This run uses the ASAP7 PDK with modified .lib files. The gates' delay, capacitance and power values were changed, so the results differ from those of the original ASAP7. The other PDK files (.lef, .gds, wire RC) are unchanged.

`config.mk`:
```
export PLATFORM = asap7
export DESIGN_NAME = calc_cmd_arbiter
export DESIGN_NICKNAME = d
export VERILOG_FILES = /design/src/rtl/calc_arb_pkg.sv /design/src/rtl/calc_cmd_arbiter_rr_pick.sv /design/src/rtl/calc_cmd_arbiter.sv
export SDC_FILE = /design/constraint.sdc
export NUM_CORES = 1
export LEC_CHECK = 0
export ABC_CLOCK_PERIOD_IN_PS = 260
export BC_NLDM_LIB_FILES = /design/modified/asap7sc7p5t_AO_RVT_FF_nldm_211120.lib /design/modified/asap7sc7p5t_INVBUF_RVT_FF_nldm_220122.lib /design/modified/asap7sc7p5t_OA_RVT_FF_nldm_211120.lib /design/modified/asap7sc7p5t_SIMPLE_RVT_FF_nldm_211120.lib /design/modified/asap7sc7p5t_SEQ_RVT_FF_nldm_220123.lib
export BUFFER_PORTS_ARGS = -buffer_cell BUFx2_ASAP7_75t_R
export CAP_MARGIN = 20
export CORE_ASPECT_RATIO = 1.4
export CORE_MARGIN = 1.5
export CORE_UTILIZATION = 44
export CORNER = BC
export CTS_BUF_LIST = BUFx4_ASAP7_75t_R BUFx8_ASAP7_75t_R
export CTS_CLUSTER_DIAMETER = 20
export DETAILED_ROUTE_END_ITERATION = 7
export GPL_TIMING_DRIVEN = 0
export MAX_ROUTING_LAYER = M5
export PLACE_DENSITY = 0.8
export RECOVER_POWER = 100
export SLEW_MARGIN = 40
export SYNTH_ARGS = -nofsm -noshare
export SYNTH_HDL_FRONTEND = slang
export SYNTH_SLANG_ARGS = --single-unit
```
`constraint.sdc`:
```
# times in ps, capacitances in fF
create_clock -name clk_i -period 260 [get_ports clk_i]
set_clock_uncertainty 20 [all_clocks]
set_input_delay 52 -clock clk_i [delete_from_list [all_inputs] [get_ports clk_i]]
set_output_delay 52 -clock clk_i [all_outputs]
set_load 0.5 [all_outputs]
```
`src/rtl/calc_arb_pkg.sv`:
```
// ============================================================================
//  Module      : calc_arb_pkg
//  Description : Shared definitions for the calculator command arbiter.
//                - Arbiter FSM state encoding (3 bits).
//                - Calculator opcode and address widths.
//                - Width of the optional watchdog counter.
//  Revision    : 1.0  initial release
// ============================================================================
`default_nettype none

package calc_arb_pkg;

  // Calculator command field widths.
  localparam int OPCODE_W      = 4;
  localparam int ADDR_W        = 8;

  // Watchdog counter width. Only used when CALC_ARB_TIMEOUT_EN is defined.
  localparam int TIMEOUT_CNT_W = 32;

  // Arbiter FSM states.
  typedef enum logic [2:0] {
    ST_IDLE      = 3'd0,
    ST_ISSUE     = 3'd1,
    ST_WAIT_BUSY = 3'd2,
    ST_WAIT_DONE = 3'd3,
    ST_DONE      = 3'd4
  } arb_state_e;

endpackage : calc_arb_pkg

`default_nettype wire

```
`src/rtl/calc_cmd_arbiter_rr_pick.sv`:
```
// ============================================================================
//  Module      : rr_pick
//  Description : Combinational round-robin selector. Searches the request
//                vector upward from ptr_i+1 (modulo NUM_REQ) and returns the
//                first requester that is set.
//  Ports       : req_i     [NUM_REQ-1:0]  request vector
//                ptr_i     [IDX_W-1:0]    index of the last winner
//                winner_o  [IDX_W-1:0]    selected requester index
//                valid_o                  at least one request is set
//  Revision    : 1.0  initial release
// ============================================================================
`default_nettype none

module rr_pick
  import calc_arb_pkg::*;
#(
  parameter int NUM_REQ = 4,
  parameter int IDX_W   = $clog2(NUM_REQ)
) (
  input  logic [NUM_REQ-1:0] req_i,
  input  logic [IDX_W-1:0]   ptr_i,
  output logic [IDX_W-1:0]   winner_o,
  output logic               valid_o
);

  // One extra bit holds ptr + offset before the modulo wrap; since
  // ptr < NUM_REQ and offset <= NUM_REQ the sum always fits.
  logic [IDX_W:0] w_sum;

  // Walk offsets from farthest to nearest so the nearest set request
  // (highest priority) is the last assignment and wins without a break.
  always_comb begin
    winner_o = '0;
    valid_o  = 1'b0;
    w_sum    = '0;
    for (int off = NUM_REQ; off >= 1; off--) begin
      w_sum = {1'b0, ptr_i} + (IDX_W+1)'(off);
      if (w_sum >= (IDX_W+1)'(NUM_REQ)) begin
        w_sum = w_sum - (IDX_W+1)'(NUM_REQ);
      end
      if (req_i[w_sum[IDX_W-1:0]]) begin
        winner_o = w_sum[IDX_W-1:0];
        valid_o  = 1'b1;
      end
    end
  end

endmodule : rr_pick

`default_nettype wire

```
`src/rtl/calc_cmd_arbiter.sv`:
```
// ============================================================================
//  Module      : calc_cmd_arbiter
//  Description : Round-robin arbiter sharing one calculator datapath among
//                NUM_REQ requesters. Issues one command at a time, follows the
//                calculator busy handshake to completion and returns a
//                one-cycle done pulse to the owner.
//  Ports       : clk_i            system clock, rising edge
//                rst_ni           asynchronous active-low reset
//                req_i            per-requester level request
//                req_a_i/req_b_i  packed operands, lane i at [i*WIDTH +: WIDTH]
//                req_sel_i        packed 4-bit opcodes
//                req_addr_i       packed 8-bit addresses
//                req_rw_i         per-requester read/write bit
//                calc_active_i    calculator enabled; gates new grants
//                busy_i           calculator busy handshake
//                grant_o          one-hot owner of the current transaction
//                done_o           one-cycle completion pulse to the owner
//                timeout_o        watchdog expiry, coincident with done_o
//                valid_cmd_o      one-cycle command strobe
//                in_a_o/in_b_o    latched operands
//                sel_o/addr_o     latched opcode / address
//                rw_mem_o         latched read/write bit
//  Options     : CALC_ARB_TIMEOUT_EN  builds the busy-handshake watchdog
//                (TIMEOUT_CYCLES). Undefined: timeout_o is tied low and the
//                arbiter waits on busy indefinitely.
//  Revision    : 1.0  initial release
// ============================================================================
`default_nettype none

module calc_cmd_arbiter
  import calc_arb_pkg::*;
#(
  parameter int NUM_REQ        = 4,
  parameter int WIDTH          = 8,
  parameter int TIMEOUT_CYCLES = 1024
) (
  input  logic                        clk_i,
  input  logic                        rst_ni,
  input  logic [NUM_REQ-1:0]          req_i,
  input  logic [NUM_REQ*WIDTH-1:0]    req_a_i,
  input  logic [NUM_REQ*WIDTH-1:0]    req_b_i,
  input  logic [NUM_REQ*OPCODE_W-1:0] req_sel_i,
  input  logic [NUM_REQ*ADDR_W-1:0]   req_addr_i,
  input  logic [NUM_REQ-1:0]          req_rw_i,
  input  logic                        calc_active_i,
  input  logic                        busy_i,
  output logic [NUM_REQ-1:0]          grant_o,
  output logic [NUM_REQ-1:0]          done_o,
  output logic                        timeout_o,
  output logic                        valid_cmd_o,
  output logic [WIDTH-1:0]            in_a_o,
  output logic [WIDTH-1:0]            in_b_o,
  output logic [OPCODE_W-1:0]         sel_o,
  output logic [ADDR_W-1:0]           addr_o,
  output logic                        rw_mem_o
);

  localparam int IDX_W = $clog2(NUM_REQ);

  arb_state_e           state_q, state_d;
  logic [IDX_W-1:0]     ptr_q;
  logic [IDX_W-1:0]     owner_q;
  logic [NUM_REQ-1:0]   grant_q;
  logic [WIDTH-1:0]     in_a_q, in_b_q;
  logic [OPCODE_W-1:0]  sel_q;
  logic [ADDR_W-1:0]    addr_q;
  logic                 rw_q;

  logic [IDX_W-1:0]     pick_idx;
  logic                 pick_valid;
  logic                 start;
  logic                 timeout_hit;
  logic                 timeout_flag;

  // --------------------------------------------------------------------------
  // Round-robin winner selection
  // --------------------------------------------------------------------------
  rr_pick #(
    .NUM_REQ (NUM_REQ),
    .IDX_W   (IDX_W)
  ) u_rr_pick (
    .req_i    (req_i),
    .ptr_i    (ptr_q),
    .winner_o (pick_idx),
    .valid_o  (pick_valid)
  );

  assign start = (state_q == ST_IDLE) && calc_active_i && pick_valid;

  // --------------------------------------------------------------------------
  // Optional watchdog on the busy handshake
  // --------------------------------------------------------------------------
`ifdef CALC_ARB_TIMEOUT_EN
  logic [TIMEOUT_CNT_W-1:0] wdog_cnt_q;
  logic                     timeout_flag_q;

  assign timeout_hit = ((state_q == ST_WAIT_BUSY) || (state_q == ST_WAIT_DONE)) &&
                       (wdog_cnt_q == TIMEOUT_CNT_W'(TIMEOUT_CYCLES - 1));
  assign timeout_flag = timeout_flag_q;

  // Counter is cleared while in ISSUE so it reads 0 on the first WAIT_BUSY
  // cycle. The flag records whether DONE was reached through expiry.
  always_ff @(posedge clk_i or negedge rst_ni) begin
    if (!rst_ni) begin
      wdog_cnt_q     <= '0;
      timeout_flag_q <= 1'b0;
    end else begin
      if (state_q == ST_ISSUE) begin
        wdog_cnt_q     <= '0;
        timeout_flag_q <= 1'b0;
      end else if ((state_q == ST_WAIT_BUSY) || (state_q == ST_WAIT_DONE)) begin
        wdog_cnt_q     <= wdog_cnt_q + 1'b1;
        timeout_flag_q <= timeout_hit;
      end
    end
  end
`else
  assign timeout_hit  = 1'b0;
  assign timeout_flag = 1'b0;
`endif

  // --------------------------------------------------------------------------
  // FSM: state register
  // --------------------------------------------------------------------------
  always_ff @(posedge clk_i or negedge rst_ni) begin
    if (!rst_ni) begin
      state_q <= ST_IDLE;
    end else begin
      state_q <= state_d;
    end
  end

  // --------------------------------------------------------------------------
  // FSM: next-state logic
  // Watchdog expiry takes precedence over the busy handshake so the counter
  // can never run past its limit.
  // --------------------------------------------------------------------------
  always_comb begin
    state_d = state_q;
    case (state_q)
      ST_IDLE: begin
        if (start) begin
          state_d = ST_ISSUE;
        end
      end
      ST_ISSUE: begin
        state_d = ST_WAIT_BUSY;
      end
      ST_WAIT_BUSY: begin
        if (timeout_hit) begin
          state_d = ST_DONE;
        end else if (busy_i) begin
          state_d = ST_WAIT_DONE;
        end
      end
      ST_WAIT_DONE: begin
        if (timeout_hit || !busy_i) begin
          state_d = ST_DONE;
        end
      end
      ST_DONE: begin
        state_d = ST_IDLE;
      end
      default: begin
        state_d = ST_IDLE;
      end
    endcase
  end

  // --------------------------------------------------------------------------
  // FSM: outputs decoded from the registered state
  // --------------------------------------------------------------------------
  always_comb begin
    valid_cmd_o = 1'b0;
    done_o      = '0;
    timeout_o   = 1'b0;
    case (state_q)
      ST_ISSUE: begin
        valid_cmd_o = 1'b1;
      end
      ST_DONE: begin
        // grant_q still marks the owner during DONE.
        done_o    = grant_q;
        timeout_o = timeout_flag;
      end
      default: begin
        valid_cmd_o = 1'b0;
      end
    endcase
  end

  // --------------------------------------------------------------------------
  // Grant, round-robin pointer and latched command fields
  // Operands are loaded only on a new grant, so they stay frozen for the
  // whole transaction and hold afterwards until the next grant.
  // --------------------------------------------------------------------------
  always_ff @(posedge clk_i or negedge rst_ni) begin
    if (!rst_ni) begin
      grant_q <= '0;
      ptr_q   <= IDX_W'(NUM_REQ - 1);
      owner_q <= '0;
      in_a_q  <= '0;
      in_b_q  <= '0;
      sel_q   <= '0;
      addr_q  <= '0;
      rw_q    <= 1'b0;
    end else begin
      if (start) begin
        grant_q <= NUM_REQ'(1) << pick_idx;
        owner_q <= pick_idx;
        in_a_q  <= req_a_i[int'(pick_idx)*WIDTH +: WIDTH];
        in_b_q  <= req_b_i[int'(pick_idx)*WIDTH +: WIDTH];
        sel_q   <= req_sel_i[int'(pick_idx)*OPCODE_W +: OPCODE_W];
        addr_q  <= req_addr_i[int'(pick_idx)*ADDR_W +: ADDR_W];
        rw_q    <= req_rw_i[pick_idx];
      end else if (state_q == ST_DONE) begin
        // The finished owner drops to lowest priority for the next round.
        grant_q <= '0;
        ptr_q   <= owner_q;
      end
    end
  end

  assign grant_o  = grant_q;
  assign in_a_o   = in_a_q;
  assign in_b_o   = in_b_q;
  assign sel_o    = sel_q;
  assign addr_o   = addr_q;
  assign rw_mem_o = rw_q;

endmodule : calc_cmd_arbiter

`default_nettype wire

```
`asap7_excerpts/config.mk`:
```
# From asap7/config.mk (excerpt)
# A value set with ?= is a default, which the design's own settings replace.
export DONT_USE_CELLS          = *x1p*_ASAP7* *xp*_ASAP7*
export DONT_USE_CELLS          += SDF* ICG*
export PLACE_DENSITY ?= 0.60
export MIN_ROUTING_LAYER       ?= M2
export MIN_CLK_ROUTING_LAYER   ?= M4
export MAX_ROUTING_LAYER       ?= M7
```
`asap7_excerpts/tech.lef`:
```
# From asap7/lef/asap7_tech_1x_201209.lef (excerpt)
LAYER M2
  TYPE ROUTING ;
  DIRECTION HORIZONTAL ;
  WIDTH 0.018 ;
  PITCH 0.045 0.036 ;
END M2
LAYER M3
  TYPE ROUTING ;
  DIRECTION VERTICAL ;
  PITCH 0.036 ;
  WIDTH 0.018 ;
END M3
LAYER M4
  TYPE ROUTING ;
  DIRECTION HORIZONTAL ;
  PITCH 0.048 ;
  WIDTH 0.024 ;
END M4
LAYER M5
  TYPE ROUTING ;
  DIRECTION VERTICAL ;
  PITCH 0.048 ;
  WIDTH 0.024 ;
END M5
LAYER M6
  TYPE ROUTING ;
  DIRECTION HORIZONTAL ;
  PITCH 0.064 ;
  WIDTH 0.032 ;
END M6
LAYER M7
  TYPE ROUTING ;
  DIRECTION VERTICAL ;
  PITCH 0.064 ;
  WIDTH 0.032 ;
  TYPE ROUTING ;
  DIRECTION VERTICAL ;
END M7
# From asap7/lef/asap7sc7p5t_28_R_1x_220121a.lef (excerpt)
SITE asap7sc7p5t
  CLASS CORE ;
  SIZE 0.054 BY 0.270 ;
END asap7sc7p5t
```
`asap7_excerpts/setRC.tcl`:
```
# From asap7/setRC.tcl (excerpt)
# kohm/um and fF/um, for estimates until the routed wires are extracted.
set_layer_rc -layer M2 -resistance 4.62311E-02 -capacitance 1.84542E-01
set_layer_rc -layer M3 -resistance 3.63251E-02 -capacitance 1.53955E-01
set_layer_rc -layer M4 -resistance 2.03083E-02 -capacitance 1.89434E-01
set_layer_rc -layer M5 -resistance 1.93005E-02 -capacitance 1.71593E-01
set_layer_rc -layer M6 -resistance 1.18619E-02 -capacitance 1.76146E-01
set_layer_rc -layer M7 -resistance 1.25311E-02 -capacitance 1.47030E-01
set_wire_rc -signal -resistance 3.23151E-02 -capacitance 1.73323E-01
set_wire_rc -clock -resistance 5.13971E-02 -capacitance 1.44549E-01
```
`asap7_excerpts/modified/cells.lib`:
```
/* modified .lib: these are not the original PDK's values */
/* An excerpt, not the whole library; the values are the modified ones that the flow read. Cells:
   for some kinds of gate, the type with the most instances after synthesis of run 1. It also covers
   part of the worst setup path after synthesis of run 1. Some of that path's arcs have their delay
   table, with only the index points near the path's slews and loads. Of an arc's conditions, only
   those that set its delay on the path are kept. Further tables are examples, with their first few
   index points only. All files have the units and conditions of the first. Other cells, attributes
   and tables are omitted. */
/* /design/modified/asap7sc7p5t_AO_RVT_FF_nldm_211120.lib (modified) */
library (asap7sc7p5t_AO_RVT_FF_nldm_211120) {
  delay_model : table_lookup;
  capacitive_load_unit (1,ff);
  leakage_power_unit : "1pW";
  time_unit : "1ps";
  voltage_unit : "1V";
  nom_voltage : 0.77;
  lu_table_template (delay_template_7x7_x1) {
    variable_1 : input_net_transition;
    variable_2 : total_output_net_capacitance;
  }
  power_lut_template (power_template_7x7_x1) {
    variable_1 : input_transition_time;
    variable_2 : total_output_net_capacitance;
  }
  cell (AO221x1_ASAP7_75t_R) {
    area : 0.1458;
    leakage_power () {
      value : 106.359;
    }
    pin (Y) {
      direction : output;
      function : "(A1 * A2) + (B1 * B2) + (C)";
      timing () {
        related_pin : "C";
        timing_sense : positive_unate;
        timing_type : combinational;
        when : "(A1 * !A2 * B1 * !B2)";
        cell_fall (delay_template_7x7_x1) {
          index_1 ("5, 10, 20");
          index_2 ("0.72, 1.44, 2.88");
          values ( \
            "30.6286, 34.3745, 40.6019", \
            "32.2705, 36.03, 42.2537", \
            "35.5745, 39.3233, 45.557" \
          );
        }
      }
      internal_power () {
        related_pin : "C";
        when : "(!A1 * !A2 * !B1 * !B2)";
        rise_power (power_template_7x7_x1) {
          index_1 ("5, 10");
          index_2 ("0.72, 1.44");
          values ( \
            "0.144931, 0.150737", \
            "0.14068, 0.146214" \
          );
        }
      }
    }
    pin (A1) {
      direction : input;
      capacitance : 0.482446;
    }
    pin (A2) {
      direction : input;
      capacitance : 0.450995;
    }
    pin (B1) {
      direction : input;
      capacitance : 0.5248;
    }
    pin (B2) {
      direction : input;
      capacitance : 0.494579;
    }
    pin (C) {
      direction : input;
      capacitance : 0.491659;
    }
  }
}
/* /design/modified/asap7sc7p5t_INVBUF_RVT_FF_nldm_220122.lib (modified) */
library (asap7sc7p5t_INVBUF_RVT_FF_nldm_211120) {
  lu_table_template (delay_template_7x7_x1) {
    variable_1 : input_net_transition;
    variable_2 : total_output_net_capacitance;
  }
  power_lut_template (power_template_7x7_x1) {
    variable_1 : input_transition_time;
    variable_2 : total_output_net_capacitance;
  }
  cell (BUFx2_ASAP7_75t_R) {
    area : 0.0729;
    leakage_power () {
      value : 91.3275;
    }
    pin (Y) {
      direction : output;
      function : "A";
    }
    pin (A) {
      direction : input;
      capacitance : 0.588583;
    }
  }
  cell (BUFx6f_ASAP7_75t_R) {
    area : 0.1458;
    pin (Y) {
      direction : output;
      function : "A";
      timing () {
        related_pin : "A";
        timing_sense : positive_unate;
        timing_type : combinational;
        cell_fall (delay_template_7x7_x1) {
          index_1 ("5, 10, 20");
          index_2 ("2.88, 5.76, 11.52");
          values ( \
            "13.1782, 15.0211, 18.1181", \
            "15.1026, 16.932, 20.0518", \
            "18.5779, 20.4357, 23.4983" \
          );
        }
      }
    }
    pin (A) {
      direction : input;
      capacitance : 1.35982;
    }
  }
  cell (INVx1_ASAP7_75t_R) {
    area : 0.04374;
    leakage_power () {
      value : 47.6197;
    }
    pin (Y) {
      direction : output;
      function : "!A";
      internal_power () {
        related_pin : "A";
        rise_power (power_template_7x7_x1) {
          index_1 ("5, 10");
          index_2 ("0.72, 1.44, 2.88");
          values ( \
            "0.167042, 0.172038, 0.176137", \
            "0.160833, 0.163839, 0.166883" \
          );
        }
      }
    }
    pin (A) {
      direction : input;
      capacitance : 0.881994;
    }
  }
  cell (INVx2_ASAP7_75t_R) {
    area : 0.05832;
    pin (Y) {
      direction : output;
      function : "!A";
      timing () {
        related_pin : "A";
        timing_sense : negative_unate;
        timing_type : combinational;
        cell_fall (delay_template_7x7_x1) {
          index_1 ("20, 40, 80");
          index_2 ("1.44, 2.88, 5.76");
          values ( \
            "7.23868, 10.141, 14.5755", \
            "9.08431, 13.0066, 18.9277", \
            "11.2241, 16.4277, 24.2972" \
          );
        }
      }
    }
    pin (A) {
      direction : input;
      capacitance : 1.70338;
    }
  }
}
/* /design/modified/asap7sc7p5t_OA_RVT_FF_nldm_211120.lib (modified) */
library (asap7sc7p5t_OA_RVT_FF_nldm_211120) {
  lu_table_template (delay_template_7x7_x1) {
    variable_1 : input_net_transition;
    variable_2 : total_output_net_capacitance;
  }
  cell (OA211x2_ASAP7_75t_R) {
    area : 0.11664;
    leakage_power () {
      value : 151.621;
    }
    pin (Y) {
      direction : output;
      function : "(A1 * B * C) + (A2 * B * C)";
      timing () {
        related_pin : "C";
        timing_sense : positive_unate;
        timing_type : combinational;
        when : "(A1 * A2 * B)";
        cell_fall (delay_template_7x7_x1) {
          index_1 ("10, 20");
          index_2 ("1.44, 2.88");
          values ( \
            "27.8105, 30.6407", \
            "30.9928, 33.8277" \
          );
        }
      }
    }
    pin (A1) {
      direction : input;
      capacitance : 0.579048;
    }
    pin (A2) {
      direction : input;
      capacitance : 0.610348;
    }
    pin (B) {
      direction : input;
      capacitance : 0.467608;
    }
    pin (C) {
      direction : input;
      capacitance : 0.478569;
    }
  }
}
/* /design/modified/asap7sc7p5t_SIMPLE_RVT_FF_nldm_211120.lib (modified) */
library (asap7sc7p5t_SIMPLE_RVT_FF_nldm_250407) {
  lu_table_template (delay_template_7x7) {
    variable_1 : input_net_transition;
    variable_2 : total_output_net_capacitance;
  }
  cell (AND2x2_ASAP7_75t_R) {
    area : 0.08748;
    cell_leakage_power : 186.435;
    leakage_power () {
      value : 186.435;
    }
    pin (Y) {
      direction : output;
      function : "(A * B)";
    }
    pin (A) {
      direction : input;
      capacitance : 0.508974;
    }
    pin (B) {
      direction : input;
      capacitance : 0.51931;
    }
  }
  cell (AND2x4_ASAP7_75t_R) {
    area : 0.1458;
    pin (Y) {
      direction : output;
      function : "(A * B)";
      timing () {
        related_pin : "B";
        timing_sense : positive_unate;
        timing_type : combinational;
        cell_fall (delay_template_7x7) {
          index_1 ("5, 10");
          index_2 ("2.88, 5.76, 11.52");
          values ( \
            "19.9805, 23.2896, 28.9485", \
            "22.4381, 25.7417, 31.4099" \
          );
        }
      }
    }
    pin (A) {
      direction : input;
      capacitance : 1.01546;
    }
    pin (B) {
      direction : input;
      capacitance : 0.97857;
    }
  }
  cell (NAND2x1_ASAP7_75t_R) {
    area : 0.08748;
    cell_leakage_power : 99.311;
    leakage_power () {
      value : 99.311;
    }
    pin (Y) {
      direction : output;
      function : "(!A) + (!B)";
      timing () {
        related_pin : "A";
        timing_sense : negative_unate;
        timing_type : combinational;
        cell_rise (delay_template_7x7) {
          index_1 ("5, 10, 20");
          index_2 ("0.72, 1.44, 2.88");
          values ( \
            "7.83249, 9.85477, 13.7858", \
            "9.48792, 11.5223, 15.4801", \
            "12.4172, 14.8378, 18.9516" \
          );
        }
      }
    }
    pin (A) {
      direction : input;
      capacitance : 0.949502;
    }
    pin (B) {
      direction : input;
      capacitance : 0.950884;
    }
  }
  cell (NOR2x1_ASAP7_75t_R) {
    area : 0.08748;
    cell_leakage_power : 48.6253;
    leakage_power () {
      value : 48.6253;
    }
    pin (Y) {
      direction : output;
      function : "(!A * !B)";
      timing () {
        related_pin : "A";
        timing_sense : negative_unate;
        timing_type : combinational;
        cell_rise (delay_template_7x7) {
          index_1 ("5, 10");
          index_2 ("0.72, 1.44");
          values ( \
            "8.64918, 11.0573", \
            "10.2028, 12.6877" \
          );
        }
      }
    }
    pin (A) {
      direction : input;
      capacitance : 1.31822;
    }
    pin (B) {
      direction : input;
      capacitance : 1.33607;
    }
  }
  cell (OR3x1_ASAP7_75t_R) {
    area : 0.08748;
    cell_leakage_power : 132.508;
    leakage_power () {
      value : 132.508;
    }
    pin (Y) {
      direction : output;
      function : "(A) + (B) + (C)";
      timing () {
        related_pin : "A";
        timing_sense : positive_unate;
        timing_type : combinational;
        cell_rise (delay_template_7x7) {
          index_1 ("5, 10, 20");
          index_2 ("0.72, 1.44");
          values ( \
            "8.58756, 10.3768", \
            "9.79729, 11.5888", \
            "11.4497, 13.267" \
          );
        }
      }
    }
    pin (A) {
      direction : input;
      capacitance : 0.790971;
    }
    pin (B) {
      direction : input;
      capacitance : 0.741956;
    }
    pin (C) {
      direction : input;
      capacitance : 0.781984;
    }
  }
  cell (TIEHIx1_ASAP7_75t_R) {
    area : 0.04374;
    cell_leakage_power : 1.27132;
    leakage_power () {
      value : 1.27132;
    }
    pin (H) {
      direction : output;
      function : "1";
    }
  }
}
/* /design/modified/asap7sc7p5t_SEQ_RVT_FF_nldm_220123.lib (modified) */
library (asap7sc7p5t_SEQ_RVT_FF_nldm_220123) {
  lu_table_template (delay_template_7x7) {
    variable_1 : input_net_transition;
    variable_2 : total_output_net_capacitance;
  }
  power_lut_template (passive_power_template_7x1) {
    variable_1 : input_transition_time;
  }
  cell (DFFASRHQNx1_ASAP7_75t_R) {
    area : 0.37908;
    leakage_power () {
      value : 272.66;
    }
    pin (QN) {
      direction : output;
      function : "IQN";
      timing () {
        related_pin : "CLK";
        timing_sense : non_unate;
        timing_type : rising_edge;
        cell_rise (delay_template_7x7) {
          index_1 ("5, 10, 20");
          index_2 ("1.44, 2.88, 5.76");
          values ( \
            "44.1186, 50.4729, 61.0219", \
            "45.7811, 52.1384, 62.6852", \
            "48.733, 55.0898, 65.6399" \
          );
        }
      }
    }
    pin (CLK) {
      direction : input;
      capacitance : 0.538373;
      internal_power () {
        when : "(!D * !RESETN * !SETN * !QN)";
        rise_power (passive_power_template_7x1) {
          index_1 ("5, 10");
          values ( \
            "0.451575, 0.445041" \
          );
        }
      }
    }
    pin (D) {
      direction : input;
      capacitance : 0.667069;
    }
    pin (RESETN) {
      direction : input;
      capacitance : 0.859113;
    }
    pin (SETN) {
      direction : input;
      capacitance : 1.24597;
    }
    ff (IQN,IQNN) {
      clear : "!SETN";
      clocked_on : "CLK";
      next_state : "!D";
      preset : "!RESETN";
    }
  }
}
```
# results with the modified .lib
# Word level (Yosys, flattened, before mapping)

Index checks and enable logic that the tools add are counted.

RAM bits: 0
Output and inout bits: 39
Memory bits (read-only): 0
Bits of input ports: 124
Word-level logic and storage cells: 75
Latch bits: 0
Bits in registers: 40
Memories kept: 0

Div/mod/pow operators: 0
Shift operators: 5
Order comparisons: 9
Bitwise logic cells: 1
Eq/ne operators: 7
$add $sub $neg: 8
Multipliers: 0
Reductions and logical operators: 6
Multiplexer cells: 30

Operators with widths:

| kind                                                                          | count |
|---|---|
| 32-bit by 6-bit indexed part select with 8-bit output                         | 3 |
| 2-bit two-way mux                                                             | 8 |
| 16-bit by 5-bit indexed part select with 4-bit output                         | 1 |
| 2-bit by 3-bit less-than comparator with 1-bit output (second input constant) | 5 |
| 3-bit greater-or-equal comparator (second input constant)                     | 4 |
| 4-bit two-way mux                                                             | 3 |
| 3-bit case mux with 4 select lines                                            | 1 |
| 1-bit binary-select mux with 2-bit select                                     | 5 |
| 1-bit two-way mux                                                             | 10 |
| 3-bit two-way mux                                                             | 3 |
| 2-bit by 1-bit subtractor with 2-bit output (second input constant)           | 4 |
| 2-bit by 2-bit adder with 3-bit output (second input constant)                | 2 |
| 3-bit by 2-bit == test with 1-bit output (second input constant)              | 2 |
| 2-bit inequality test (second input constant)                                 | 3 |
| 1-bit by 2-bit left shift with 4-bit output (first input constant)            | 1 |
| 2-bit by 1-bit adder with 3-bit output (second input constant)                | 1 |
| 2-bit by 3-bit adder with 3-bit output (second input constant)                | 1 |
| 3-bit by 1-bit == test with 1-bit output (second input constant)              | 1 |
| 3-bit == test (second input constant)                                         | 1 |
| 3-bit logical NOT                                                             | 1 |
| 3-bit AND reduction                                                           | 1 |
| 1-bit logical AND                                                             | 2 |
| 2-bit AND reduction                                                           | 1 |
| 2-bit nonzero test                                                            | 1 |
| 1-bit NOT                                                                     | 1 |

# Longest topological paths before layout

Gate-level depths: netlist of run 1.

Depth after elaboration: 12
Gate-level depth with buffers: 9
Depth with buffers taken out: 6

# By module

From an unflattened synthesis of run 1, not the netlist that was laid out.

Cells, all modules: 336
Area, all modules: 52.546 µm²

Modules (own cells, without submodules):

| module           | area an instance (µm²) | seq. area each (µm²) | cells an instance | instances |
|---|---|---|---|---|
| calc_cmd_arbiter | 51.176                 | 15.163               | 320               | 1 |
| rr_pick          | 1.371                  | 0.000                | 16                | 1 |

# Worst setup path before layout of run 1

Ideal clock, no wire load.

Path kind: flip-flop to flip-flop
Start point: reg ptr_q[1]
End point: reg in_b_q[1], in the netlist in_b_o[1]
Buffers on the path: 3
Cell stages (with the launch flop): 10
Path slack: -31.4 ps
Arrival time: 253.1 ps
Clock period less this slack: 291.4 ps
Required time: 221.7 ps
Cells stage by stage: DFFASRHQNx1 > INVx2 > OA211x2 > AO221x1 > BUFx6f > AND2x4 > BUFx6f > BUFx6f > AO221x1 > AOI22x1

Word-level cells in the longest chain between the ends: 10

RTL lines:

| item                                                                                                    | line                                                           | source |
|---|---|---|
| start, declared                                                                                         | calc_cmd_arbiter.sv:61                                         | `logic [IDX_W-1:0] ptr_q;` |
| start signal, assigned                                                                                  | calc_cmd_arbiter.sv:200                                        | `ptr_q <= IDX_W'(NUM_REQ - 1);` |
| start signal, assigned                                                                                  | calc_cmd_arbiter.sv:219                                        | `ptr_q <= owner_q;` |
| 2-bit by 3-bit adder with 3-bit output                                                                  | calc_cmd_arbiter_rr_pick.sv:37                                 | `w_sum = {1'b0, ptr_i} + (IDX_W+1)'(off);` |
| 3-bit greater-or-equal comparator / 2-bit by 1-bit subtractor with 2-bit output (equally long branches) | calc_cmd_arbiter_rr_pick.sv:38, calc_cmd_arbiter_rr_pick.sv:39 |  |
| 2-bit two-way mux                                                                                       | calc_cmd_arbiter_rr_pick.sv:38                                 | `if (w_sum >= (IDX_W+1)'(NUM_REQ)) begin` |
| 1-bit binary-select mux with 2-bit select                                                               | calc_cmd_arbiter_rr_pick.sv:41                                 | `if (req_i[w_sum[IDX_W-1:0]]) begin` |
| 1-bit two-way mux (not written as such)                                                                 | calc_cmd_arbiter_rr_pick.sv:41                                 |  |
| 2-bit two-way mux / 1-bit two-way mux (equally long branches) (4 in series)                             | calc_cmd_arbiter_rr_pick.sv:41                                 |  |
| 32-bit by 6-bit indexed part select with 8-bit output / 1-bit logical AND (equally long branches)       | calc_cmd_arbiter.sv:212, calc_cmd_arbiter.sv:88                |  |
| end signal, assigned                                                                                    | calc_cmd_arbiter.sv:212                                        | `in_b_q <= req_b_i[int'(pick_idx)*WIDTH +: WIDTH];` |
| end, declared                                                                                           | calc_cmd_arbiter.sv:64                                         | `logic [WIDTH-1:0] in_a_q, in_b_q;` |

Parallel ways exist; a longest one is shown, timed or not. The select of a mux whose other input is x is not followed.
A chain may end at the register's enable or synchronous reset.

# Worst setup path after layout of run 1

Start point: reg ptr_q[1]
End point: reg in_a_q[7], in the netlist in_a_o[7]

Word-level cells in the longest chain between the ends: 10

RTL lines:

| item                                                                                                    | line                                                           | source |
|---|---|---|
| 2-bit by 3-bit adder with 3-bit output                                                                  | calc_cmd_arbiter_rr_pick.sv:37                                 |  |
| 3-bit greater-or-equal comparator / 2-bit by 1-bit subtractor with 2-bit output (equally long branches) | calc_cmd_arbiter_rr_pick.sv:38, calc_cmd_arbiter_rr_pick.sv:39 |  |
| 2-bit two-way mux                                                                                       | calc_cmd_arbiter_rr_pick.sv:38                                 |  |
| 1-bit binary-select mux with 2-bit select                                                               | calc_cmd_arbiter_rr_pick.sv:41                                 |  |
| 1-bit two-way mux (not written as such)                                                                 | calc_cmd_arbiter_rr_pick.sv:41                                 |  |
| 2-bit two-way mux / 1-bit two-way mux (equally long branches) (4 in series)                             | calc_cmd_arbiter_rr_pick.sv:41                                 |  |
| 32-bit by 6-bit indexed part select with 8-bit output / 1-bit logical AND (equally long branches)       | calc_cmd_arbiter.sv:211, calc_cmd_arbiter.sv:88                |  |
| end signal, assigned                                                                                    | calc_cmd_arbiter.sv:211                                        | `in_a_q <= req_a_i[int'(pick_idx)*WIDTH +: WIDTH];` |
| end, declared                                                                                           | calc_cmd_arbiter.sv:64                                         |  |

Parallel ways exist; a longest one is shown, timed or not. The select of a mux whose other input is x is not followed.

# Use of the excerpt's cells after synthesis of run 1

Cells by type:

| library cell                  | count | area (µm²) |
|---|---|---|
| INVx1                         | 135   | 5.905 |
| AO221x1                       | 47    | 6.853 |
| DFFASRHQNx1                   | 40    | 15.163 |
| BUFx2                         | 19    | 1.385 |
| OR3x1                         | 15    | 1.312 |
| OA211x2                       | 13    | 1.516 |
| NOR2x1                        | 6     | 0.525 |
| NAND2x1                       | 5     | 0.437 |
| BUFx6f                        | 4     | 0.583 |
| AND2x2                        | 3     | 0.262 |
| AND2x4                        | 2     | 0.292 |
| INVx2                         | 1     | 0.058 |
| TIEHIx1                       | 1     | 0.044 |
| types not in the excerpt (11) | 53    | 6.561 |
| all cells                     | 344   | 40.897 |

# Worst setup path after synthesis of run 1, arc by arc

Ideal clock, no wire load.

Path kind: flip-flop to flip-flop
Clock arrival at the launching flip-flop: 0.0 ps

Arcs:

| library cell | arc     | transitions | input slew (ps) | fanout | load (fF) | cell delay (ps) |
|---|---|---|---|---|---|---|
| DFFASRHQNx1  | CLK->QN | rise->rise  | 0.0             | 5      | 4.54      | 54.9 |
| INVx2        | A->Y    | rise->fall  | 40.2            | 4      | 2.24      | 11.3 |
| OA211x2      | C->Y    | fall->fall  | 14.1            | 1      | 0.49      | 27.3 |
| AO221x1      | C->Y    | fall->fall  | 8.6             | 1      | 1.36      | 35.1 |
| BUFx6f       | A->Y    | fall->fall  | 17.4            | 6      | 5.42      | 19.3 |
| AND2x4       | B->Y    | fall->fall  | 9.4             | 3      | 2.53      | 21.7 |
| BUFx6f       | A->Y    | fall->fall  | 10.3            | 10     | 6.32      | 17.3 |
| BUFx6f       | A->Y    | fall->fall  | 9.9             | 10     | 4.51      | 16.1 |
| AO221x1      | A2->Y   | fall->fall  | 8.2             | 1      | 1.01      | 33.3 |
| AOI22x1      | B1->Y   | fall->rise  | 15.0            | 1      | 0.67      | 16.8 |

Arrival time: 253.1 ps
Required time: 221.7 ps
Path slack: -31.4 ps

# results with the modified .lib
==> results of run 1 <==
worst register-to-register path: cells and delay by family (launching register included):
kind            cells  stage delay (ps)
buf+inv             4               68
compound gates      4              116
simple gates        1               22
flops               1               61
registers in the layout, summed over array words and instances, names as in the netlist:
register	count
addr_o	8
grant_o	4
in_a_o	8
in_b_o	8
owner_q	2
ptr_q	2
rw_mem_o	1
sel_o	4
state_q	3
metal layers:
layer  share of wire  vias up
M7                 0        -
M6                 0        0
M5              0.11        0
M4              0.11      115
M3              0.47      345
M2              0.31     2092
M1                 -     1553
worst max path at each step:
stage / cells after the start / end / startpoint
4_1_cts: 9 / in_a_o[7]$_DFFE_PN0P_ / ptr_q[1]$_DFFE_PN1P_
6_report: 9 / in_a_o[7]$_DFFE_PN0P_ / ptr_q[1]$_DFFE_PN1P_
3_5_place_dp: 9 / in_a_o[0]$_DFFE_PN0P_ / req_i[1]
3_3_place_gp: 9 / in_a_o[0]$_DFFE_PN0P_ / req_i[1]
5_1_grt: 9 / in_a_o[7]$_DFFE_PN0P_ / ptr_q[1]$_DFFE_PN1P_
2_1_floorplan: 9 / in_b_o[1]$_DFFE_PN0P_ / ptr_q[1]$_DFFE_PN1P_
area by class of cell:
class / count / area, sq um / share of cell area
repair buffers: 181 / 13.72 / 0.2272
well taps: 82 / 2.391 / 0.03960
tie cells: 41 / 1.793 / 0.02970
inverters: 136 / 5.978 / 0.09901
clock buffers: 6 / 0.6124 / 0.01014
multi-input cells: 141 / 17.95 / 0.2973
clock inverters: 2 / 0.1312 / 0.002173
flip-flops and latches: 40 / 15.16 / 0.2511
plain buffers: 25 / 2.639 / 0.04371
cells by family (layout without fill, tap and decap cells):
logic type,Yosys count,in the layout,share of synthesized area
buf+inv,161,350,0.1982
compound gates,103,103,0.3437
simple gates,38,38,0.08520
flops,40,40,0.3708
other cells,2,41,0.002139
power by group:
group	total (mW)	internal (mW)	switching (mW)
registers	0.528	0.453	0.0748
logic	1.07	0.690	0.382
clock network	0.184	0.0989	0.0853
timing repair:
item,in CTS,in global routing
hold endpoints to repair,1,0
pin swaps,12,16
hold buffers,1,0
gates resized for setup,18,14
cloned,1,2
endpoints found under the setup margin,38,39
setup buffers,13,3
metrics by stage:
stage	setup WS (ps)	area (sq um)	setup TNS, ps	instances	util
finish	-42.75	60.38	-1208	654	0.6733
global route	-48.39	60.38	-1459	654	0.6733
CTS	-39.30	59.49	-1047	649	0.6634
detailed placement	-63.40	56.86	-1541	626	0.6341
global placement	-59.13	56.86	-1439	626	0.6341
floorplan	-28.96	42.73	-678.8	383	-
synthesized netlist by cell type:
| cell | number | share of area |
|---|---|---|
| AND3x1 | 2 | 0.0043 |
| TIELOx1 | 1 | 0.0011 |
| NOR2x1 | 6 | 0.013 |
| BUFx3 | 2 | 0.0043 |
| OR4x1 | 2 | 0.0050 |
| OA21x2 | 6 | 0.015 |
| DFFASRHQNx1 | 40 | 0.37 |
| TIEHIx1 | 1 | 0.0011 |
| BUFx6f | 4 | 0.014 |
| NAND2x1 | 5 | 0.011 |
| AO221x1 | 47 | 0.17 |
| INVx2 | 1 | 0.0014 |
| AND4x1 | 1 | 0.0025 |
| AOI22x1 | 23 | 0.082 |
| OR3x1 | 15 | 0.032 |
| AND2x4 | 2 | 0.0071 |
| OR2x2 | 2 | 0.0043 |
| OA211x2 | 13 | 0.037 |
| AO32x1 | 5 | 0.014 |
| AND2x2 | 3 | 0.0064 |
| INVx1 | 135 | 0.14 |
| BUFx2 | 19 | 0.034 |
| AO21x1 | 3 | 0.0064 |
| OA22x2 | 6 | 0.021 |
==> impl_results.md, run 1 <==
* Die area at 160.6 sq um
* CTS root buf: BUFx4
* M4 Usage GRT at 0.03164
* Syn_area_per_cell at 0.1189 sq um
* Iter 0 DRT Violations at 191
* Syn Std Cell Area at 40.90 sq um
* Relative slew slack at 0.4793
* Leakage at 35.18 nW
* Worst hold slack at 7.264 ps
* Status: finished with violations
* Synth cell types at 24
* Worst Slack Setup Final at -42.75 ps
* Number of global-route vias before repair at 3935
* Layout cell share with drive strength beyond 1 at 0.4458
* CP endpoint kind: register
* Register area share after synthesis at 0.3708
* Final ANT Viol Nets at 0
* M4 Wirelength at 141 um
* Bufs and invs on worst path at 4
* Failing checks: setup timing
* Max IR drop VDD at 7533 uV
* Crit-path most repeated cell: BUFx6f
* Commonest non-fill, non-tap cell in the layout: BUFx2
* Routing usage on M3 at 0.1828
* Vias at 4105
* Max Cap Viol at 0
* Final period utilization at 1.164
* Cells after synthesis at 344
* H-Tree Level Count at 2
* Area Growth Syn to Fin at 47.63%
* CP max stage cell: DFFASRHQNx1
* Final nets at 695
* Clk Latency, worst-skew pair at 49 ps
* Wire length of the first global-routing pass at 1.886 mm
* GR peak layer: M3
* Seq cells post-synth at 40
* Tot Pwr at 1.785 mW
* Clk buf depth at 2
* Drt pass-1 iters at 4
* CTS tree: built
* Actual slew at the worst max-slew pin at 166.6 ps
* DIE HEIGHT at 14.41 um
* Most frequent cells in the layout: BUFx2 (174), INVx1 (134), AO221x1 (47)
* Via density per instance at 6.277
* Synth Warn # at 1
* Tmin final at 302.7 ps
* WP data arrival at 316 ps
* Fillcell total at 554
* Largest net degree at the start of global routing at 41
* Sink Count at 40
* R2R setup slack at -43 ps
* Routed length on M3 at 597 um
* Crit start category: register
* # DRC at 0
* Fmax at 3303 MHz
* RSZ-0062 raised after global routing: yes
* # IOs at 163
* Final HPWL from detailed placement at 1.017 mm
* Final Hold Viols at 0
* HP Class: primary input to asynchronous set/reset pin
* Wl on M2 at 389 um
* Initial core utilization at 0.4561
* DR WL/cell at 1.930 um
* Setup violations, final at 39
* Worst Setup Path Type: register to register
* Core ar. at 89.67 sq um
* Reg2reg path depth at 9
* Worst EP required at 273 ps
* CP top delay family: compound AO/OA/AOI/OAI gates
* CP Cell Sequence: INVx2 > OA211x2 > AO221x1 > BUFx6f > AND2x4 > BUFx6f > BUFx6f > AO221x1 > AOI22x1
* Grt total ovfl at 0
* Tot GR Track Use at 0.1197
* Clock slew at reported path FFs at 21 ps
* Critical path's largest stage delay at 61 ps
* IO buf count at 161
* Die Span X at 11.15 um
* Row cnt at 41
* Max-slew violations at 0
* Pwr Density at 29560 nW/um^2
* FF-to-FF Start: ptr_q[1]$_DFFE_PN1P_
* Inserted Clock Buffers at 5
* GR Util M2 at 0.1753
* Number of diodes at 0
* Crit path max fanout at 6
* Routed WL at 1.262 mm
* Gpl congestion at 0.6077
* Crit Reg-Reg Endpoint: in_a_o[7]$_DFFE_PN0P_
(Power assumes the default switching activity.)
==> run 2, diff against run 1 <==
Settings changed: BUFFER_PORTS_ARGS -buffer_cell BUFx2_ASAP7_75t_R to unset, CORE_UTILIZATION 44 to 55, DONT_BUFFER_PORTS set to 1, PLACE_DENSITY 0.8 to 0.76.
# results with the modified .lib
==> impl_results.md, run 2 (synthesized netlist as in run 1, its figures left out) <==
* Routing usage on M3 at 0.1754 (was 0.1828)
* Relative slew slack at 0.4641 (was 0.4793)
* Worst Slack Setup Final at -36.21 ps (was -42.75 ps)
* Fmax at 3376 MHz (was 3303 MHz)
* CP endpoint kind: register (unchanged)
* Max IR drop VDD at 6319 uV (was 7533 uV)
* Final HPWL from detailed placement at 877.5 um (was 1.017 mm)
* Hold Startpoint: busy_i
* Clk buf depth at 2 (unchanged)
* Setup violations, final at 38 (was 39)
* Die area at 135.8 sq um (was 160.6 sq um)
* CTS root buf: BUFx4 (unchanged)
* R2R setup slack at -36 ps (was -43 ps)
* Final nets at 533 (was 695)
* Pwr Density at 32840 nW/um^2 (was 29560 nW/um^2)
* Core ar. at 72.29 sq um (was 89.67 sq um)
* Final ANT Viol Nets at 0 (unchanged)
* RSZ-0062 raised after global routing: yes (unchanged)
* Dpl ws at -44.73 ps (was -63.40 ps)
* Layout Utilization at 0.6638 (was 0.6733)
* Number of diodes at 0 (unchanged)
* Sink Count at 40 (unchanged)
* Routed length on M3 at 482 um (was 597 um)
* # IOs at 163 (unchanged)
* Iter 0 DRT Violations at 137 (was 191)
* Clock slew at reported path FFs at 20 ps (was 21 ps)
* Initial core utilization at 0.5658 (was 0.4561)
* GR peak layer: M2 (was M3)
* Tot GR Track Use at 0.1234 (was 0.1197)
* HP Class: primary input to register (was primary input to asynchronous set/reset pin)
* Number of global-route vias before repair at 3379 (was 3935)
* Crit start category: register (unchanged)
* Drt pass-1 iters at 4 (unchanged)
* Tot Pwr at 1.576 mW (was 1.785 mW)
* Status: finished with violations (unchanged)
* FF-to-FF Start: ptr_q[1]$_DFFE_PN1P_ (unchanged)
* Area Growth Syn to Fin at 17.33% (was 47.63%)
* Final period utilization at 1.139 (was 1.164)
* Worst EP required at 272 ps (was 273 ps)
* Crit path max fanout at 7 (was 6)
* Clk Latency, worst-skew pair at 48 ps (was 49 ps)
* WHS Path Cells at 2
* Final Hold Viols at 0 (unchanged)
* IO buf count at 0 (was 161)
* DR WL/cell at 2.275 um (was 1.930 um)
* Vias at 3391 (was 4105)
* WP data arrival at 308 ps (was 316 ps)
* Min-Delay Endpoint: state_q[1]$_DFFE_PN0P_
* Row cnt at 37 (was 41)
* Leakage at 27.04 nW (was 35.18 nW)
* Most frequent cells in the layout: INVx1 (135), AO221x1 (47), DFFASRHQNx1 (40), TIEHIx1 (40), AOI22x1 (23) (was BUFx2 (174), INVx1 (134), AO221x1 (47))
* Crit Reg-Reg Endpoint: sel_o[2]$_DFFE_PN0P_ (was in_a_o[7]$_DFFE_PN0P_)
* Tmin final at 296.2 ps (was 302.7 ps)
* Gpl congestion at 0.5972 (was 0.6077)
* M4 Wirelength at 126 um (was 141 um)
* # DRC at 0 (unchanged)
* CTS tree: built (unchanged)
* Largest net degree at the start of global routing at 41 (unchanged)
* Worst Setup Path Type: register to register (unchanged)
* Inserted Clock Buffers at 5 (unchanged)
* M4 Usage GRT at 0.03722 (was 0.03164)
* H-Tree Level Count at 2 (unchanged)
* Reg2reg path depth at 9 (unchanged)
* Commonest non-fill, non-tap cell in the layout: INVx1 (was BUFx2)
* Via density per instance at 7.021 (was 6.277)
* Failing checks: setup timing (unchanged)
* Routed WL at 1.099 mm (was 1.262 mm)
* Wire length of the first global-routing pass at 1.643 mm (was 1.886 mm)
* DIE HEIGHT at 13.20 um (was 14.41 um)
* Max Cap Viol at 0 (unchanged)
* Layout cell share with drive strength beyond 1 at 0.2078 (was 0.4458)
* Actual slew at the worst max-slew pin at 171.5 ps (was 166.6 ps)
* Die Span X at 10.29 um (was 11.15 um)
* Wl on M2 at 335 um (was 389 um)
* GR Util M2 at 0.1764 (was 0.1753)
* Max-slew violations at 0 (unchanged)
* Grt total ovfl at 0 (unchanged)
==> run 2: changes by cell type in the layout (fill, tap and decap cells not counted), sizes merged <==
cell and delta:
INV -1, BUF -162
==> run 2: routing by layer <==
metal,share of wire,up-vias
M5,0.14,0
M4,0.11,110
M7,0,-
M2,0.30,1724
M1,-,1228
M6,0,0
M3,0.44,329
==> run 2: worst max-delay path by stage <==
| stage | depth (start not counted) | start | slack, ps | end |
|---|---|---|---|---|
| final | 9 | ptr_q[1]$_DFFE_PN1P_ | -36 | sel_o[2]$_DFFE_PN0P_ |
| after global routing | 7 | ptr_q[1]$_DFFE_PN1P_ | -42 | sel_o[2]$_DFFE_PN0P_ |
| after CTS | 9 | ptr_q[1]$_DFFE_PN1P_ | -35 | in_a_o[3]$_DFFE_PN0P_ |
| after detailed placement | 9 | ptr_q[1]$_DFFE_PN1P_ | -45 | in_a_o[2]$_DFFE_PN0P_ |
| after global placement | 7 | ptr_q[1]$_DFFE_PN1P_ | -44 | sel_o[2]$_DFFE_PN0P_ |
| after floorplan | 9 | ptr_q[1]$_DFFE_PN1P_ | -29 | in_b_o[1]$_DFFE_PN0P_ |
==> run 2: stage by stage <==
stage	hold slack, ps	setup TNS (ps)	cells	instance area, sq um
6_report	3.061	-1040	483	47.98
5_1_grt	0.8039	-1263	483	47.98
4_1_cts	1.843	-872.0	479	47.40
2_1_floorplan	3.887	-678.8	383	42.73
3_5_place_dp	14.40	-1163	457	44.89
3_3_place_gp	14.53	-1135	457	44.89
==> run 2: where the power goes <==
part / internal (mW) / total [mW] / switching [mW]
Clock: 0.0966 / 0.175 / 0.0785
Combinational: 0.536 / 0.878 / 0.341
Sequential: 0.454 / 0.523 / 0.0692
==> run 2: cell type report <==
type	instances	area [sq um]
buffer	25	2.610
clock buffer	6	0.6124
clock inverter	1	0.05832
fill	443	24.30
inverter	136	5.963
multi-input combinational	141	17.60
sequential	40	15.16
tap	74	2.158
tie	41	1.793
timing repair buffer	19	2.027
==> run 2: what timing repair did <==
item / 4_1_cts / 5_1_grt
hold endpoints to repair: 41 / 0
resized for setup: 12 / 7
pin swaps: 17 / 22
setup endpoints to repair: 38 / 38
setup buffers: 10 / 4
hold buffers: 3 / 0
gates cloned: 2 / 0
==> run 2: critical path, cell delays in order, from the launching register on <==
cell	delay, ps
DFFASRHQNx1	57
INVx2	11
OA211x2	26
AO221x1	36
BUFx6f	19
AND2x4	21
BUFx6f	18
BUFx6f	16
AO221x1	35
AOI22x1	18
